==> src/rtl/mul_seq_param.sv <==
// Radix-2 shift-and-add sequential multiplier with optional signed mode.
// Latency tracks the highest set bit of |b|, so small multipliers finish early.
module mul_seq_param #(
  parameter int WIDTH     = 16,
  parameter bit SIGNED_EN = 1'b1
) (
  input  logic               clk,
  input  logic               reset,
  input  logic               start,
  input  logic               signed_mode,
  input  logic [WIDTH-1:0]   a_in,
  input  logic [WIDTH-1:0]   b_in,
  output logic               busy,
  output logic               done,
  output logic [2*WIDTH-1:0] product
);

  typedef enum logic {IDLE, CALC} state_e;

  state_e             state_q, state_d;
  logic [2*WIDTH-1:0] ma_q, ma_d;
  logic [WIDTH-1:0]   mb_q, mb_d;
  logic [2*WIDTH-1:0] acc_q, acc_d;
  logic               neg_q, neg_d;
  logic               done_q, done_d;
  logic [2*WIDTH-1:0] prod_q, prod_d;

  logic               sgn;
  logic [WIDTH-1:0]   abs_a, abs_b;
  logic [2*WIDTH-1:0] acc_nx;

  assign sgn   = SIGNED_EN & signed_mode;
  // The most negative value negates to itself, which is its correct magnitude.
  assign abs_a = (sgn && a_in[WIDTH-1]) ? -a_in : a_in;
  assign abs_b = (sgn && b_in[WIDTH-1]) ? -b_in : b_in;
  assign acc_nx = acc_q + (mb_q[0] ? ma_q : '0);

  always_comb begin
    state_d = state_q;
    ma_d    = ma_q;
    mb_d    = mb_q;
    acc_d   = acc_q;
    neg_d   = neg_q;
    done_d  = 1'b0;
    prod_d  = prod_q;
    unique case (state_q)
      IDLE: begin
        if (start) begin
          ma_d    = {{WIDTH{1'b0}}, abs_a};
          mb_d    = abs_b;
          acc_d   = '0;
          neg_d   = sgn & (a_in[WIDTH-1] ^ b_in[WIDTH-1]);
          state_d = CALC;
        end
      end
      CALC: begin
        acc_d = acc_nx;
        ma_d  = ma_q << 1;
        mb_d  = mb_q >> 1;
        if ((mb_q >> 1) == '0) begin
          state_d = IDLE;
          done_d  = 1'b1;
          prod_d  = neg_q ? -acc_nx : acc_nx;
        end
      end
      default: state_d = IDLE;
    endcase
  end

  always_ff @(posedge clk) begin
    if (reset) begin
      state_q <= IDLE;
      ma_q    <= '0;
      mb_q    <= '0;
      acc_q   <= '0;
      neg_q   <= 1'b0;
      done_q  <= 1'b0;
      prod_q  <= '0;
    end else begin
      state_q <= state_d;
      ma_q    <= ma_d;
      mb_q    <= mb_d;
      acc_q   <= acc_d;
      neg_q   <= neg_d;
      done_q  <= done_d;
      prod_q  <= prod_d;
    end
  end

  assign busy    = (state_q == CALC);
  assign done    = done_q;
  assign product = prod_q;

endmodule

==> config.mk <==
export PLATFORM = asap7
export DESIGN_NAME = mul_seq_param
export DESIGN_NICKNAME = d
export VERILOG_FILES = /design/src/rtl/mul_seq_param.sv
export SDC_FILE = /design/constraint.sdc
export NUM_CORES = 1
export LEC_CHECK = 0
export BUFFER_PORTS_ARGS = -buffer_cell BUFx2_ASAP7_75t_R
export CORE_MARGIN = 1
export CORE_UTILIZATION = 55
export CORNER = TC
export DETAILED_ROUTE_END_ITERATION = 6
export HOLD_SLACK_MARGIN = 10.0
export PLACE_DENSITY = 0.83
export SYNTH_ARGS = -nofsm -noshare
export SYNTH_HDL_FRONTEND = slang
export SYNTH_SLANG_ARGS = --single-unit
==> constraint.sdc <==
# times in ps, capacitances in fF
create_clock -name clk -period 930 [get_ports clk]
set_clock_uncertainty 10 [all_clocks]
set_input_delay 0 -clock clk [delete_from_list [all_inputs] [get_ports clk]]
set_output_delay 0 -clock clk [all_outputs]
set_load 0.5 [all_outputs]
==> asap7_excerpts/config.mk <==
# From asap7/config.mk (excerpt)
# A value set with ?= is a default, which the design's own settings replace.
export DONT_USE_CELLS          = *x1p*_ASAP7* *xp*_ASAP7*
export DONT_USE_CELLS          += SDF* ICG*
export IO_PLACER_H             ?= M4
export IO_PLACER_V             ?= M5
export MIN_ROUTING_LAYER       ?= M2
export MIN_CLK_ROUTING_LAYER   ?= M4
export MAX_ROUTING_LAYER       ?= M7
==> asap7_excerpts/tech.lef <==
# From asap7/lef/asap7_tech_1x_201209.lef (excerpt)
LAYER M2
  TYPE ROUTING ;
  DIRECTION HORIZONTAL ;
  WIDTH 0.018 ;
  PITCH 0.045 0.036 ;
END M2
LAYER M3
  TYPE ROUTING ;
  DIRECTION VERTICAL ;
  PITCH 0.036 ;
  WIDTH 0.018 ;
END M3
LAYER M4
  TYPE ROUTING ;
  DIRECTION HORIZONTAL ;
  PITCH 0.048 ;
  WIDTH 0.024 ;
END M4
LAYER M5
  TYPE ROUTING ;
  DIRECTION VERTICAL ;
  PITCH 0.048 ;
  WIDTH 0.024 ;
END M5
LAYER M6
  TYPE ROUTING ;
  DIRECTION HORIZONTAL ;
  PITCH 0.064 ;
  WIDTH 0.032 ;
END M6
LAYER M7
  TYPE ROUTING ;
  DIRECTION VERTICAL ;
  PITCH 0.064 ;
  WIDTH 0.032 ;
  TYPE ROUTING ;
  DIRECTION VERTICAL ;
END M7
# From asap7/lef/asap7sc7p5t_28_R_1x_220121a.lef (excerpt)
SITE asap7sc7p5t
  CLASS CORE ;
  SIZE 0.054 BY 0.270 ;
END asap7sc7p5t
==> asap7_excerpts/setRC.tcl <==
# From asap7/setRC.tcl (excerpt)
# Resistance in kohm and capacitance in fF, per um of wire. Final timing uses extracted values instead.
set_layer_rc -layer M2 -resistance 4.62311E-02 -capacitance 1.84542E-01
set_layer_rc -layer M3 -resistance 3.63251E-02 -capacitance 1.53955E-01
set_layer_rc -layer M4 -resistance 2.03083E-02 -capacitance 1.89434E-01
set_layer_rc -layer M5 -resistance 1.93005E-02 -capacitance 1.71593E-01
set_layer_rc -layer M6 -resistance 1.18619E-02 -capacitance 1.76146E-01
set_layer_rc -layer M7 -resistance 1.25311E-02 -capacitance 1.47030E-01
set_wire_rc -signal -resistance 3.23151E-02 -capacitance 1.73323E-01
set_wire_rc -clock -resistance 5.13971E-02 -capacitance 1.44549E-01
==> asap7_excerpts/cells.lib <==
/* An excerpt, not the whole library; the values are those that the flow read. Cells: for some kinds
   of gate, the type with the most total area after synthesis of the first run. Some cells of the
   worst setup path after layout of the first run are included. Delay tables are given for some arcs
   of that path. Further tables are examples, with their first few index points only. All files have
   the units and conditions of the first. Other cells, attributes and tables are omitted. */
/* asap7/lib/NLDM/asap7sc7p5t_OA_RVT_TT_nldm_211120.lib.gz */
library (asap7sc7p5t_OA_RVT_TT_nldm_211120) {
  delay_model : table_lookup;
  capacitive_load_unit (1,ff);
  leakage_power_unit : "1pW";
  time_unit : "1ps";
  voltage_unit : "1V";
  nom_temperature : 25;
  nom_voltage : 0.7;
  operating_conditions (PVT_0P7V_25C) {
    process : 1;
    temperature : 25;
    voltage : 0.7;
  }
  cell (OA21x2_ASAP7_75t_R) {
    area : 0.10206;
    leakage_power () {
      value : 177.822;
    }
    pin (Y) {
      direction : output;
      function : "(A1 * B) + (A2 * B)";
    }
    pin (A1) {
      direction : input;
      capacitance : 0.554684;
      rise_capacitance : 0.547145;
      fall_capacitance : 0.554684;
    }
    pin (A2) {
      direction : input;
      capacitance : 0.584891;
      rise_capacitance : 0.583924;
      fall_capacitance : 0.584891;
    }
    pin (B) {
      direction : input;
      capacitance : 0.572654;
      rise_capacitance : 0.572654;
      fall_capacitance : 0.565111;
    }
  }
}
/* asap7/lib/NLDM/asap7sc7p5t_SEQ_RVT_TT_nldm_220123.lib */
library (asap7sc7p5t_SEQ_RVT_TT_nldm_220123) {
  power_lut_template (passive_power_template_7x1) {
    variable_1 : input_transition_time;
  }
  cell (DFFHQNx1_ASAP7_75t_R) {
    area : 0.2916;
    leakage_power () {
      value : 229.737;
    }
    pin (QN) {
      direction : output;
      function : "IQN";
    }
    pin (CLK) {
      direction : input;
      capacitance : 0.474736;
      rise_capacitance : 0.474467;
      fall_capacitance : 0.474736;
      internal_power () {
        when : "(!D * !QN)";
        fall_power (passive_power_template_7x1) {
          index_1 ("5, 10, 20");
          values ( \
            "0.573837, 0.570405, 0.564506" \
          );
        }
      }
    }
    pin (D) {
      direction : input;
      capacitance : 0.558822;
      rise_capacitance : 0.558822;
      fall_capacitance : 0.555706;
    }
    ff (IQN,IQNN) {
      clocked_on : "CLK";
      next_state : "!D";
    }
  }
}
/* asap7/lib/NLDM/asap7sc7p5t_SIMPLE_RVT_TT_nldm_211120.lib.gz */
library (asap7sc7p5t_SIMPLE_RVT_TT_nldm_211120) {
  lu_table_template (delay_template_7x7_x1) {
    variable_1 : input_net_transition;
    variable_2 : total_output_net_capacitance;
  }
  cell (AND4x1_ASAP7_75t_R) {
    area : 0.10206;
    pin (Y) {
      direction : output;
      function : "(A * B * C * D)";
      timing () {
        related_pin : "B";
        timing_sense : positive_unate;
        timing_type : combinational;
        cell_rise (delay_template_7x7_x1) {
          index_1 ("5, 10, 20, 40, 80, 160, 320");
          index_2 ("0.72, 1.44, 2.88, 5.76, 11.52, 23.04, 46.08");
          values ( \
            "27.9987, 32.177, 39.1535, 51.4281, 74.5674, 120.1, 210.929", \
            "29.0644, 33.2194, 40.2012, 52.5087, 75.6358, 121.175, 212.004", \
            "31.2459, 35.3909, 42.3627, 54.6418, 77.7874, 123.332, 214.163", \
            "35.6354, 39.8292, 46.6872, 59.0501, 82.215, 127.782, 218.62", \
            "42.0412, 46.3338, 53.5603, 66.1227, 89.52, 135.085, 225.929", \
            "51.1618, 55.6198, 62.8849, 75.5051, 99.0719, 145.125, 235.973", \
            "64.4875, 69.4905, 77.0431, 90.1199, 113.503, 159.265, 250.59" \
          );
        }
      }
    }
    pin (A) {
      direction : input;
      capacitance : 0.59462;
      rise_capacitance : 0.593463;
      fall_capacitance : 0.59462;
    }
    pin (B) {
      direction : input;
      capacitance : 0.552521;
      rise_capacitance : 0.552521;
      fall_capacitance : 0.541169;
    }
    pin (C) {
      direction : input;
      capacitance : 0.549304;
      rise_capacitance : 0.549304;
      fall_capacitance : 0.53609;
    }
    pin (D) {
      direction : input;
      capacitance : 0.567779;
      rise_capacitance : 0.567779;
      fall_capacitance : 0.554802;
    }
  }
  cell (NOR2x1_ASAP7_75t_R) {
    area : 0.08748;
    leakage_power () {
      value : 82.0628;
    }
    pin (Y) {
      direction : output;
      function : "(!A * !B)";
      timing () {
        related_pin : "B";
        timing_sense : negative_unate;
        timing_type : combinational;
        cell_rise (delay_template_7x7_x1) {
          index_1 ("5, 10, 20, 40, 80, 160, 320");
          index_2 ("0.72, 1.44, 2.88, 5.76, 11.52, 23.04, 46.08");
          values ( \
            "8.21993, 11.1629, 16.8677, 28.0452, 50.4656, 95.2178, 184.709", \
            "9.71345, 12.7294, 18.3724, 29.6078, 52.0548, 96.8005, 186.4", \
            "12.2779, 15.8252, 21.623, 32.8967, 55.2697, 99.886, 189.438", \
            "15.6756, 20.4139, 27.8606, 39.4473, 61.8779, 106.531, 195.971", \
            "19.9003, 26.358, 36.3008, 51.8688, 75.5422, 120.47, 208.914", \
            "25.2662, 33.8815, 47.4124, 68.0857, 99.8104, 147.629, 237.408", \
            "31.9081, 43.0836, 61.2083, 89.1961, 132.093, 195.567, 292.277" \
          );
        }
      }
    }
    pin (A) {
      direction : input;
      capacitance : 1.00136;
      rise_capacitance : 0.963743;
      fall_capacitance : 1.00136;
    }
    pin (B) {
      direction : input;
      capacitance : 1.01718;
      rise_capacitance : 1.01718;
      fall_capacitance : 1.01471;
    }
  }
  cell (XNOR2x2_ASAP7_75t_R) {
    area : 0.16038;
    leakage_power () {
      value : 236.537;
    }
    pin (Y) {
      direction : output;
      function : "(A * B) + (!A * !B)";
    }
    pin (A) {
      direction : input;
      capacitance : 0.972655;
      rise_capacitance : 0.968393;
      fall_capacitance : 0.972655;
    }
    pin (B) {
      direction : input;
      capacitance : 0.940348;
      rise_capacitance : 0.940348;
      fall_capacitance : 0.83577;
    }
  }
}
Cells and area after synthesis of the first run, for the excerpt's cell types
{ "synth_cell_usage": {"columns": ["cell", "count", "total_area_um2"], "rows": [
  ["DFFHQNx1", 115, 33.534],
  ["XNOR2x2", 96, 15.396],
  ["OA21x2", 135, 13.778],
  ["NOR2x1", 128, 11.197],
  ["AND4x1", 15, 1.531],
  ["other types (36)", 726, 71.355],
  ["all cells", 1215, 146.791]
]} }

Worst setup path after layout of the first run, arc by arc
With extracted wires. A load is pins plus wire; the timer also models wire resistance, so a delay can differ from the table's value at that load.
{ "layout_launch": {"path_type": "register to register", "launch_clk_at_ps": 84.4} }
{ "layout_path_arcs": {"columns": ["cell", "pins", "edge_in_out", "wire_delay_in_ps", "input_transition_ps", "fanout", "load_cap_fF", "cell_delay_ps", "out_arrival_ps"], "rows": [
  ["DFFHQNx3", "CLK to QN", "rise to rise", 0.0, 14.3, 24, 21.59, 101.2, 185.6],
  ["BUFx6f", "A to Y", "rise to rise", 4.3, 90.6, 75, 65.55, 45.5, 235.4],
  ["INVx1", "A to Y", "rise to fall", 47.5, 179.1, 5, 3.48, 50.1, 333.0],
  ["OA211x2", "C to Y", "fall to fall", 0.4, 61.6, 1, 0.65, 55.3, 388.6],
  ["OR3x1", "A to Y", "fall to fall", 0.0, 13.5, 3, 2.36, 35.1, 423.7],
  ["AO21x1", "A1 to Y", "fall to fall", 0.2, 23.5, 3, 2.88, 33.4, 457.2],
  ["AO21x1", "A1 to Y", "fall to fall", 0.6, 25.1, 4, 3.84, 37.1, 495.0],
  ["XNOR2x2", "B to Y", "fall to rise", 0.2, 31.7, 3, 2.54, 38.1, 533.2],
  ["AND3x1", "A to Y", "rise to rise", 0.2, 17.8, 4, 3.08, 36.3, 569.8],
  ["AND5x2", "C to Y", "rise to rise", 0.3, 33.3, 6, 4.57, 50.8, 620.9],
  ["AND4x1", "B to Y", "rise to rise", 0.7, 30.4, 7, 7.06, 61.7, 683.2],
  ["AO31x2", "A2 to Y", "rise to rise", 0.9, 71.1, 1, 1.01, 31.9, 716.1],
  ["XNOR2x2", "B to Y", "rise to fall", 0.1, 15.5, 1, 0.67, 35.1, 751.3],
  ["OA21x2", "A2 to Y", "fall to fall", 0.1, 9.2, 1, 1.12, 24.1, 775.4],
  ["NOR2x1", "B to Y", "fall to rise", 0.1, 11.7, 1, 0.65, 9.8, 785.3]
]} }
{ "layout_capture": {"t_arrival_ps": 785.4, "required_ps": 986.2, "path_slack_ps": 200.8} }

==> results of run 1 <==
==> worst paths after layout <==
kind	startpoint	endpoint	cells past startpoint
worst max-delay path	mb_q[0]	product[31]	14
worst min-delay path	a_in[6]	ma_q[6]	8
worst max register to register	mb_q[0]	product[31]	14
worst min register to register	product[8]	product[8]	1
==> cell families after synthesis <==
kind of cell,after synthesis,share of synthesized area
xor gates and xnor gates,135,0.148
and+or+nand+nor,429,0.268
buffers and inverters,167,0.0719
DFF,115,0.228
adders and majority gates,13,0.0121
AOI/OAI and AO/OA,356,0.272
==> placed cells by master (no fill, tap or decap), types with 5 or more instances in the layout <==
master | Yosys | routed
BUFx10_ASAP7_75t_R | 0 | 19
OR2x2_ASAP7_75t_R | 44 | 44
AND3x1_ASAP7_75t_R | 54 | 54
BUFx2_ASAP7_75t_R | 85 | 216
AO32x1_ASAP7_75t_R | 20 | 20
AOI21x1_ASAP7_75t_R | 12 | 12
OR3x1_ASAP7_75t_R | 97 | 97
AO221x1_ASAP7_75t_R | 5 | 5
XNOR2x2_ASAP7_75t_R | 96 | 96
AND4x1_ASAP7_75t_R | 15 | 15
OA211x2_ASAP7_75t_R | 23 | 23
AO21x1_ASAP7_75t_R | 100 | 100
XOR2x2_ASAP7_75t_R | 35 | 35
AND5x1_ASAP7_75t_R | 5 | 5
OA21x2_ASAP7_75t_R | 135 | 135
OR4x1_ASAP7_75t_R | 12 | 12
BUFx24_ASAP7_75t_R | 0 | 5
OAI21x1_ASAP7_75t_R | 17 | 17
INVx1_ASAP7_75t_R | 71 | 70
OAI22x1_ASAP7_75t_R | 10 | 10
AO31x2_ASAP7_75t_R | 13 | 13
MAJx2_ASAP7_75t_R | 12 | 12
NOR2x1_ASAP7_75t_R | 128 | 128
BUFx3_ASAP7_75t_R | 5 | 7
DFFHQNx1_ASAP7_75t_R | 115 | 113
AND2x2_ASAP7_75t_R | 46 | 46
AOI211x1_ASAP7_75t_R | 9 | 9
NAND2x1_ASAP7_75t_R | 16 | 16
==> power groups by stage <==
stage | clock [mW] | sequential [mW] | combinational (mW)
2_1_floorplan | 0 | 0.163 | 0.0814
3_3_place_gp | 0 | 0.167 | 0.0836
3_5_place_dp | 0 | 0.167 | 0.0843
4_1_cts | 0.219 | 0.163 | 0.0996
5_1_grt | 0.224 | 0.163 | 0.105
6_report | 0.219 | 0.163 | 0.101
==> tightest hold or removal path: stages <==
cell and delay, ps:
BUFx2_ASAP7_75t_R 13, BUFx2_ASAP7_75t_R 16, BUFx2_ASAP7_75t_R 18, XNOR2x2_ASAP7_75t_R 21
BUFx2_ASAP7_75t_R 15, OA21x2_ASAP7_75t_R 19, BUFx2_ASAP7_75t_R 16, NOR2x1_ASAP7_75t_R 8
==> cell type report <==
type | instances | area [um2]
clock buffers | 28 | 6.52
clock inverters | 4 | 0.365
repair buffers | 224 | 16.5
multi-input cells | 933 | 103
well taps | 120 | 3.50
inverters | 71 | 3.12
fillers | 1223 | 97.9
flip-flops and latches | 115 | 33.6
==> timing repair <==
action | in CTS | in global routing
setup buffers | 0 | 0
hold endpoints to repair | 68 | 0
hold buffers | 148 | 0
==> routing by layer <==
metal	vias up	part of all wire	track usage
M1	4495	-	-
M2	6337	0.39	0.272
M3	720	0.48	0.217
M4	43	0.11	0.0258
M5	2	0.014	0.0221
M6	0	0.00032	0
M7	-	0	0
==> per-stage QoR <==
stage                     setup WS (ps)   util  hold slack, ps  instances  cell area, um2
after floorplan                     201      -            9.24       1215             147
final                               201  0.629            16.3       1495             166
after detailed placement            236  0.563            34.2       1315             149
after CTS                           232  0.629            14.7       1495             166
after global placement              243  0.563            33.0       1315             149
after global routing                195  0.629            15.5       1495             166
==> state kept, by name, indices dropped and copies added (netlist names) <==
| register | cells |
|---|---|
| neg_q | 1 |
| product | 32 |
| mb_q | 16 |
| acc_q | 32 |
| done | 1 |
| ma_q | 32 |
| busy | 1 |
==> reports/results.txt, run 1 <==
Die height - 18.3 um
Critical Path Sink Type - flip-flop
Cts repair resizes - 0
Wire length per cell - 2.10 um
Final wirelength - 3140 um
Nets@finish - 1399
Clock Latency Late Sink - 86 ps
Accumulated negative setup slack - 0 ps
Critical path buffers and inverters - 2
# port buffers - 69
Critical path fanouts, max - 75
Period Utilization, post-route - 0.784
Dpl hpwl - 2080 um
Maximum number of pins on one net before global-route repair - 84
Maximum ir drop on the vdd rail - 0.00181 V
Synth Area per Inst - 0.121 um2
Synth Cell Area - 147 um2
Cell taking the most area after synthesis - DFFHQNx1_ASAP7_75t_R
Internal Dissipation - 0.357 mW
Flop2flop setup slack - 201 ps
Chip Width - 18.3 um
Unrepaired setup endpoints after global routing - no
Power Density - 2910 nW/um2
Number of pins exceeding their max-slew limit in the final report - 0
Part of the power in combinational logic - 0.209
Kind of start point of the critical path - flip-flop
Standard cell core area - 264 um2
Critical Path Max Stage Delay - 101 ps
GRT Total Usage - 0.110
Initial Utilization - 0.556
Inserted Clock Buffers - 17
Sequence of cells on the critical path - BUFx6f > INVx1 > OA211x2 > OR3x1 > AO21x1 > AO21x1 > XNOR2x2 > AND3x1 > AND5x2 > AND4x1 > AO31x2 > XNOR2x2 > OA21x2 > NOR2x1
Proportion of layout cells with a drive suffix above 1 - 0.492
Register bit count reported by yosys - 115
Fmax achieved - 1370 MHz
Share of total power in sequential cells - 0.337
Max stage delay cell, worst path - DFFHQNx3_ASAP7_75t_R
Final worst path period need - 729 ps
Floorplan die area - 336 um2
Type of the worst min-delay path - primary input to flip-flop
Async set-or-reset flop fraction in the synthesized netlist - 0
Switching power - 0.126 mW
Most frequent cells after synthesis - 135 x OA21x2_ASAP7_75t_R, 128 x NOR2x1_ASAP7_75t_R, 115 x DFFHQNx1_ASAP7_75t_R
Yosys warning total - 1
DRT M2 WL - 1230 um
Run status - complete, no violations
Max-cap violation count - 0
Buffer cell driving the clock tree root - BUFx4_ASAP7_75t_R
Setup violations, final - 0
Number of global-route vias before repair - 10300
Clock-pin slew on the worst setup and hold paths - 15 ps
Number of remaining DRC errors - 0
Arrival @ worst endpoint - 785 ps
H-tree Lvls - 4
Yosys top cell area share - 0.228
Tightest Pin Transition - 235 ps
Relative contribution of the clock network to total power - 0.454
Normalized max-slew margin - 0.264
Leak - 171 nW
Gate count after technology mapping - 1215
Critical Setup Path Class - flip-flop to flip-flop
Synthesized Nets - 1252
Overall power after layout - 0.483 mW
Number of vias per cell - 7.76
Number of antenna cells inserted - 0
Ports - 70
Family of cells with the greatest summed delay on the critical path - simple AND/OR/NAND/NOR gates
Clk sink count - 115
Switching Fraction - 0.261
Sequential-to-total area share from yosys stat - 0.228
CTS tree - built
Wire length of the first global-routing pass - 4950 um
Library cell with the highest instance count after synthesis - OA21x2_ASAP7_75t_R
Required @ worst endpoint - 986 ps
Routability-driven placement congestion ratio - 0.613
Routed length on M3 - 1510 um
Clock tree buffer depth - 2
Leading post-synthesis cells by cell area - DFFHQNx1_ASAP7_75t_R 23%, XNOR2x2_ASAP7_75t_R 10%, OA21x2_ASAP7_75t_R 9.4%
Area growth from synthesis to final layout - 13.3%
Num rows - 60
GRT Residual Overflow - 0
Amount of wire on M4 after detailed routing - 349 um
Count of antenna-violating nets left after detailed routing - 0
Pre-Repair DR Iteration Count - 4
Final count of hold timing violations - 0
Flip-flop cell with the highest count after synthesis - DFFHQNx1_ASAP7_75t_R
DR vias - 11600
Post-synthesis cell type count - 41
Detailed router's first-iteration violation count - 330
Note: power is estimated with default switching activity, not from simulation.
==> run 2, diff against run 1 <==
==> constraint.sdc (replaced) <==
# times in ps, capacitances in fF
create_clock -name clk -period 714 [get_ports clk]
set_clock_uncertainty 10 [all_clocks]
set_input_delay 0 -clock clk [delete_from_list [all_inputs] [get_ports clk]]
set_output_delay 0 -clock clk [all_outputs]
set_load 0.5 [all_outputs]
==> run 2 against run 1 <==
Compared with the run above:
- wire length increased by 0.61%
- first-iteration DRC count increased by 13%
- cell count decreased by 0.47%
- utilization decreased by 0.28 points
- die area unchanged
- critical path type unchanged
- critical endpoint unchanged
- largest cell class unchanged
==> reports/results.txt, run 2 (synthesis results as in run 1) <==
Routability-driven placement congestion ratio - 0.612 (-0.16%)
Critical Setup Path Class - flip-flop to flip-flop
Floorplan die area - 336 um2 (unchanged)
Start point of the worst min-delay path - reset
Sequence of cells on the critical path - BUFx6f > INVx1 > OA211x2 > OR3x1 > AO21x1 > AO21x1 > XNOR2x2 > AND3x1 > AND5x2 > AND4x1 > AO31x2 > XNOR2x2 > OA21x2 > NOR2x1
Standard cell core area - 264 um2 (unchanged)
Initial Utilization - 0.556 (unchanged)
Endpoint of the worst hold-timing path - product[25]
Fin worst setup slack - 51.0 ps (-150 ps)
Proportion of layout cells with a drive suffix above 1 - 0.490 (-0.00260)
Final count of hold timing violations - 0 (unchanged)
Kind of start point of the critical path - flip-flop
Fmax achieved - 1510 MHz (+10%)
Placed insts - 1315 (unchanged)
Arrival @ worst endpoint - 718 ps (-67 ps)
Inserted Clock Buffers - 17 (unchanged)
Pre-Repair DR Iteration Count - 4 (unchanged)
Number of antenna cells inserted - 0 (unchanged)
Tightest Pin Transition - 227 ps (-8.19 ps)
Post-Route Utilization - 0.627 (-0.00281)
Ports - 70 (unchanged)
Buffer cell driving the clock tree root - BUFx4_ASAP7_75t_R
Clock-pin slew on the worst setup and hold paths - 16 ps (about the same)
Overall power after layout - 0.618 mW (+28%)
Crit path from - mb_q[0]
Critical Path Max Stage Delay - 69 ps (-32 ps)
Unrepaired setup endpoints after global routing - no
H-tree Lvls - 4 (unchanged)
Number of global-route vias before repair - 10400 (+0.66%)
Normalized max-slew margin - 0.290 (+0.0256)
Setup slack at placement - 66.4 ps (-169 ps)
Type of the worst min-delay path - primary input to flip-flop
Worst Hold Margin - 16.8 ps (+0.527 ps)
Chip Width - 18.3 um (unchanged)
FF-to-FF Start - mb_q[0]
Cts repair resizes - 0 (unchanged)
Maximum number of pins on one net before global-route repair - 84 (unchanged)
Num rows - 60 (unchanged)
Area growth from synthesis to final layout - 12.8%
Number of vias per cell - 7.72 (-0.42%)
Accumulated negative setup slack - 0 ps (unchanged)
Run status - complete, no violations
Clock Latency Late Sink - 84 ps (about the same)
Flop2flop setup slack - 51 ps (-150 ps)
Critical path fanouts, max - 72 (-4.0%)
Wire length per cell - 2.12 um (+1.1%)
Die height - 18.3 um (unchanged)
Wire length of the first global-routing pass - 5060 um (+2.1%)
Critical Path Sink Type - flip-flop
Area of all placed cells without fillers - 166 um2 (-0.45%)
Final wirelength - 3150 um (+0.61%)
Most frequent cells in the layout - 210 x BUFx2_ASAP7_75t_R, 135 x OA21x2_ASAP7_75t_R, 128 x NOR2x1_ASAP7_75t_R
Period Utilization, post-route - 0.929 (+0.144)
Number of remaining DRC errors - 0 (unchanged)
Leading cell type in the layout, fill and taps excluded - BUFx2_ASAP7_75t_R
FF-to-FF path depth - 14 (unchanged)
Maximum ir drop on the vdd rail - 0.00254 V (+40%)
Leak - 170 nW (-0.53%)
Clk sink count - 115 (unchanged)
FF-to-FF End - product[31]
Clock tree buffer depth - 2 (unchanged)
# port buffers - 69 (unchanged)
Hold Path Stages - 5 (-3)
Setup violations, final - 0 (unchanged)
Dpl hpwl - 2120 um (+2.1%)
Max stage delay cell, worst path - DFFHQNx3_ASAP7_75t_R
GRT Residual Overflow - 0 (unchanged)
Max-cap violation count - 0 (unchanged)
Detailed router's first-iteration violation count - 373 (+13%)
Power Density - 3740 nW/um2 (+29%)
Placed cell areas - 149 um2 (unchanged)
GRT Total Usage - 0.113 (+0.00268)
Required @ worst endpoint - 769 ps (-217 ps)
Number of non-filler instances in the completed layout - 1488 (-0.47%)
DR vias - 11500 (-0.89%)
CTS tree - built
Count of antenna-violating nets left after detailed routing - 0 (unchanged)
Number of pins exceeding their max-slew limit in the final report - 0 (unchanged)
Final worst path period need - 663 ps (-66.2 ps)
Nets@finish - 1393 (-0.43%)
run 2: cell types whose count changed in the layout (fill, tap and decap cells not counted):
| cell | before | now |
|---|---|---|
| INVx5_ASAP7_75t_R | 1 | 2 |
| INVx6_ASAP7_75t_R | 1 | 0 |
| BUFx2_ASAP7_75t_R | 216 | 210 |
| BUFx4f_ASAP7_75t_R | 3 | 1 |
| INVx3_ASAP7_75t_R | 2 | 4 |
| BUFx10_ASAP7_75t_R | 19 | 18 |
run 2: what timing repair did:
item                       CTS  global route
hold buffers               142             0
hold endpoints to repair    68             0
setup buffers                0             0
setup endpoints to repair    0             0
run 2: area by class of cell:
type | instances | area, um2
tap | 120 | 3.50
timing repair buffer | 218 | 16.1
fill | 1208 | 98.6
sequential | 115 | 33.6
inverter | 71 | 3.12
multi-input combinational | 933 | 103
clock buffer | 25 | 6.08
clock inverter | 6 | 0.496
run 2: power breakdown:
group | internal [mW] | leakage [nW] | switching [mW]
Combinational | 0.0670 | 135 | 0.0649
Clock | 0.185 | 9.92 | 0.0901
Sequential | 0.202 | 25.5 | 0.00908
run 2: layer usage:
layer  GRT usage  routed length [um]  up-vias
M5        0.0190                  38        0
M7             0                   0        -
M2         0.276                1220     6271
M1             -                   -     4483
M3         0.225                1540      701
M6             0                   0        0
M4        0.0287                 356       39
run 2: worst max-delay path by stage:
stage	end	slack, ps	depth (start not counted)
global route	product[31]	36	14
global placement	product[31]	72	14
detailed placement	product[31]	66	14
CTS	product[31]	62	14
finish	product[31]	51	14
floorplan	product[31]	2	21
run 2: critical path, delay by kind of cell, from the launching register on:
kind	cells	cell delay, ps
AND/OR/NAND/NOR	5	195
AO/OA/AOI/OAI	5	179
buffers and inverters	2	92
XOR/XNOR	2	72
flip-flops	1	69
==> run 3, diff against run 2 <==
==> constraint.sdc (replaced) <==
# times in ps, capacitances in fF
create_clock -name clk -period 780 [get_ports clk]
set_clock_uncertainty 10 [all_clocks]
set_input_delay 0 -clock clk [delete_from_list [all_inputs] [get_ports clk]]
set_output_delay 0 -clock clk [all_outputs]
set_load 0.5 [all_outputs]
==> run 3 against run 2 <==
Compared with the run above:
- final area fell by 0.63%
- non-clock buffer count rose by 6
- total power fell by 17%
- die area did not move
- combinational power fell by 9%
- sequential share of layout area rose by 0.13 points
- clock power fell by 28%
- register-to-register slack improved by 51 ps
- largest cell class unchanged
- highest routed layer is now M6
==> reports/results.txt, run 3 (synthesis results as in run 1) <==
Run status - complete, no violations
Internal Dissipation - 0.368 mW (-19%)
Part of the power in combinational logic - 0.234 (+0.021)
Number of pins exceeding their max-slew limit in the final report - 0 (unchanged)
Power Density - 3120 nW/um2 (-17%)
Relative contribution of the clock network to total power - 0.387 (-0.058)
Clock Latency Late Sink - 85 ps (about the same)
Final worst path period need - 678 ps (+15.4 ps)
Die height - 18.3 um (unchanged)
Inserted Clock Buffers - 17 (unchanged)
Leading cell type in the layout, fill and taps excluded - BUFx2_ASAP7_75t_R
Number of global-route vias before repair - 10200 (-1.5%)
H-tree Lvls - 4 (unchanged)
Clock-pin slew on the worst setup and hold paths - 14 ps (about the same)
Final wirelength - 3080 um (-2.2%)
Nets@finish - 1399 (+0.43%)
Period Utilization, post-route - 0.870 (-0.0589)
Critical Setup Path Class - flip-flop to flip-flop
Type of the worst min-delay path - primary input to flip-flop
Number of setup buffers added after CTS - 0 (unchanged)
Normalized max-slew margin - 0.277 (-0.0128)
Number of vias per cell - 7.58 (-1.9%)
Fill cell total of the finished layout - 1264 (+4.6%)
Chip Width - 18.3 um (unchanged)
Number of antenna cells inserted - 0 (unchanged)
Final count of hold timing violations - 0 (unchanged)
Area growth from synthesis to final layout - 12.1%
Critical Path Sink Type - flip-flop
Overall power after layout - 0.513 mW (-17%)
Number of non-filler instances in the completed layout - 1495 (+0.47%)
Initial Utilization - 0.556 (unchanged)
Switching power - 0.144 mW (-12%)
Most common cell on crit path - XNOR2x2_ASAP7_75t_R
Max-cap violation count - 0 (unchanged)
Required @ worst endpoint - 835 ps (+65 ps)
Max stage delay cell, worst path - DFFHQNx3_ASAP7_75t_R
Standard cell core area - 264 um2 (unchanged)
Critical path fanouts, max - 21 (-71%)
Wire length of the first global-routing pass - 4950 um (-2.1%)
Wire length per cell - 2.06 um (-2.7%)
Proportion of layout cells with a drive suffix above 1 - 0.492 (+0.00260)
CTS hold repair buffers - 148 (+4.2%)
Maximum ir drop on the vdd rail - 0.00204 V (-20%)
Most frequent cells in the layout - 219 x BUFx2_ASAP7_75t_R, 135 x OA21x2_ASAP7_75t_R, 128 x NOR2x1_ASAP7_75t_R
Cts repair resizes - 0 (unchanged)
Tightest Pin Transition - 231 ps (+4.11 ps)
Area of all placed cells without fillers - 164 um2 (-0.63%)
Unrepaired setup endpoints after global routing - no
Accumulated negative setup slack - 0 ps (unchanged)
Clock tree buffer depth - 2 (unchanged)
Fmax achieved - 1470 MHz (-2.3%)
Post-Route Utilization - 0.623 (-0.00397)
GRT Total Usage - 0.110 (-0.00260)
DR vias - 11300 (-1.4%)
GRT Residual Overflow - 0 (unchanged)
Critical path buffers and inverters - 0 (-2)
Family of cells with the greatest summed delay on the critical path - simple AND/OR/NAND/NOR gates
Kind of start point of the critical path - flip-flop
Setup violations, final - 0 (unchanged)
Count of antenna-violating nets left after detailed routing - 0 (unchanged)
Number of remaining DRC errors - 0 (unchanged)
Pre-Repair DR Iteration Count - 4 (unchanged)
Detailed router's first-iteration violation count - 316 (-15%)
Maximum number of pins on one net before global-route repair - 84 (unchanged)
Buffer cell driving the clock tree root - BUFx4_ASAP7_75t_R
Placed cell areas - 149 um2 (unchanged)
# port buffers - 69 (unchanged)
Sequence of cells on the critical path - OR3x1 > FAx1 > XNOR2x2 > XNOR2x2 > AND3x1 > AND3x4 > AND5x2 > AND3x4 > AND5x2 > AND4x1 > AO31x2 > XNOR2x2 > OA21x2 > NOR2x1
Critical Path Max Stage Delay - 105 ps (+36 ps)
Floorplan die area - 336 um2 (unchanged)
Routability-driven placement congestion ratio - 0.589 (-3.7%)
Clk sink count - 115 (unchanged)
Leak - 168 nW (-1.3%)
Num rows - 60 (unchanged)
Placed insts - 1315 (unchanged)
CTS tree - built
Dpl hpwl - 2090 um (-1.7%)
Share of total power in sequential cells - 0.379 (+0.038)
Arrival @ worst endpoint - 733 ps (+15 ps)
Ports - 70 (unchanged)
Switching Fraction - 0.281 (+0.0160)
[run 3: cell types whose count changed in the layout (fill, tap and decap cells not counted)]
cell                change
BUFx10_ASAP7_75t_R      -1
BUFx2_ASAP7_75t_R       +9
BUFx24_ASAP7_75t_R      -4
BUFx4f_ASAP7_75t_R      +2
INVx3_ASAP7_75t_R       +3
INVx5_ASAP7_75t_R       -2
[run 3: final cells by class]
type                    instances  area [um2]  area share
clock buffers                  25        4.58      0.0278
repair buffers                224        16.5       0.100
inverters                      71        3.12      0.0190
multi-input cells             933         103       0.624
clock inverters                 7       0.510     0.00310
well taps                     120        3.50      0.0213
flip-flops and latches        115        33.6       0.204
[run 3: through the flow]
stage / setup slack (ps) / hold slack (ps)
2_1_floorplan: 51.4 / 9.24
5_1_grt: 83.7 / 17.6
4_1_cts: 103 / 14.3
3_3_place_gp: 113 / 35.7
6_report: 102 / 19.9
3_5_place_dp: 106 / 35.9
[run 3: final timing paths]
check                                start          end  slack (ps)  cells past startpoint
worst max-delay path               mb_q[0]  product[31]         102                     14
worst min-delay path              b_in[11]     mb_q[11]          20                      8
worst max register to register     mb_q[0]  product[31]         102                     14
worst min register to register  product[9]   product[9]          42                      1
[run 3: power groups by stage]
stage	Sequential (mW)	Combinational (mW)	Clock [mW]
floorplan	0.194	0.0971	0
global placement	0.199	0.0997	0
detailed placement	0.199	0.101	0
CTS	0.194	0.119	0.199
global route	0.195	0.126	0.205
finish	0.194	0.120	0.198
[run 3: worst min-delay path: stages]
cell and delay, ps:
BUFx2_ASAP7_75t_R 13, BUFx2_ASAP7_75t_R 17, BUFx2_ASAP7_75t_R 17, XNOR2x2_ASAP7_75t_R 21, BUFx2_ASAP7_75t_R 15, OA21x2_ASAP7_75t_R 18
BUFx2_ASAP7_75t_R 16, NOR2x1_ASAP7_75t_R 8
[run 3: metal layers]
layer | global-route usage | routed length, um | vias up
M6 | 0 | 4 | 0
M5 | 0.0195 | 37 | 2
M7 | 0 | 0 | -
M3 | 0.215 | 1490 | 678
M2 | 0.278 | 1210 | 6112
M1 | - | - | 4495
M4 | 0.0238 | 341 | 43
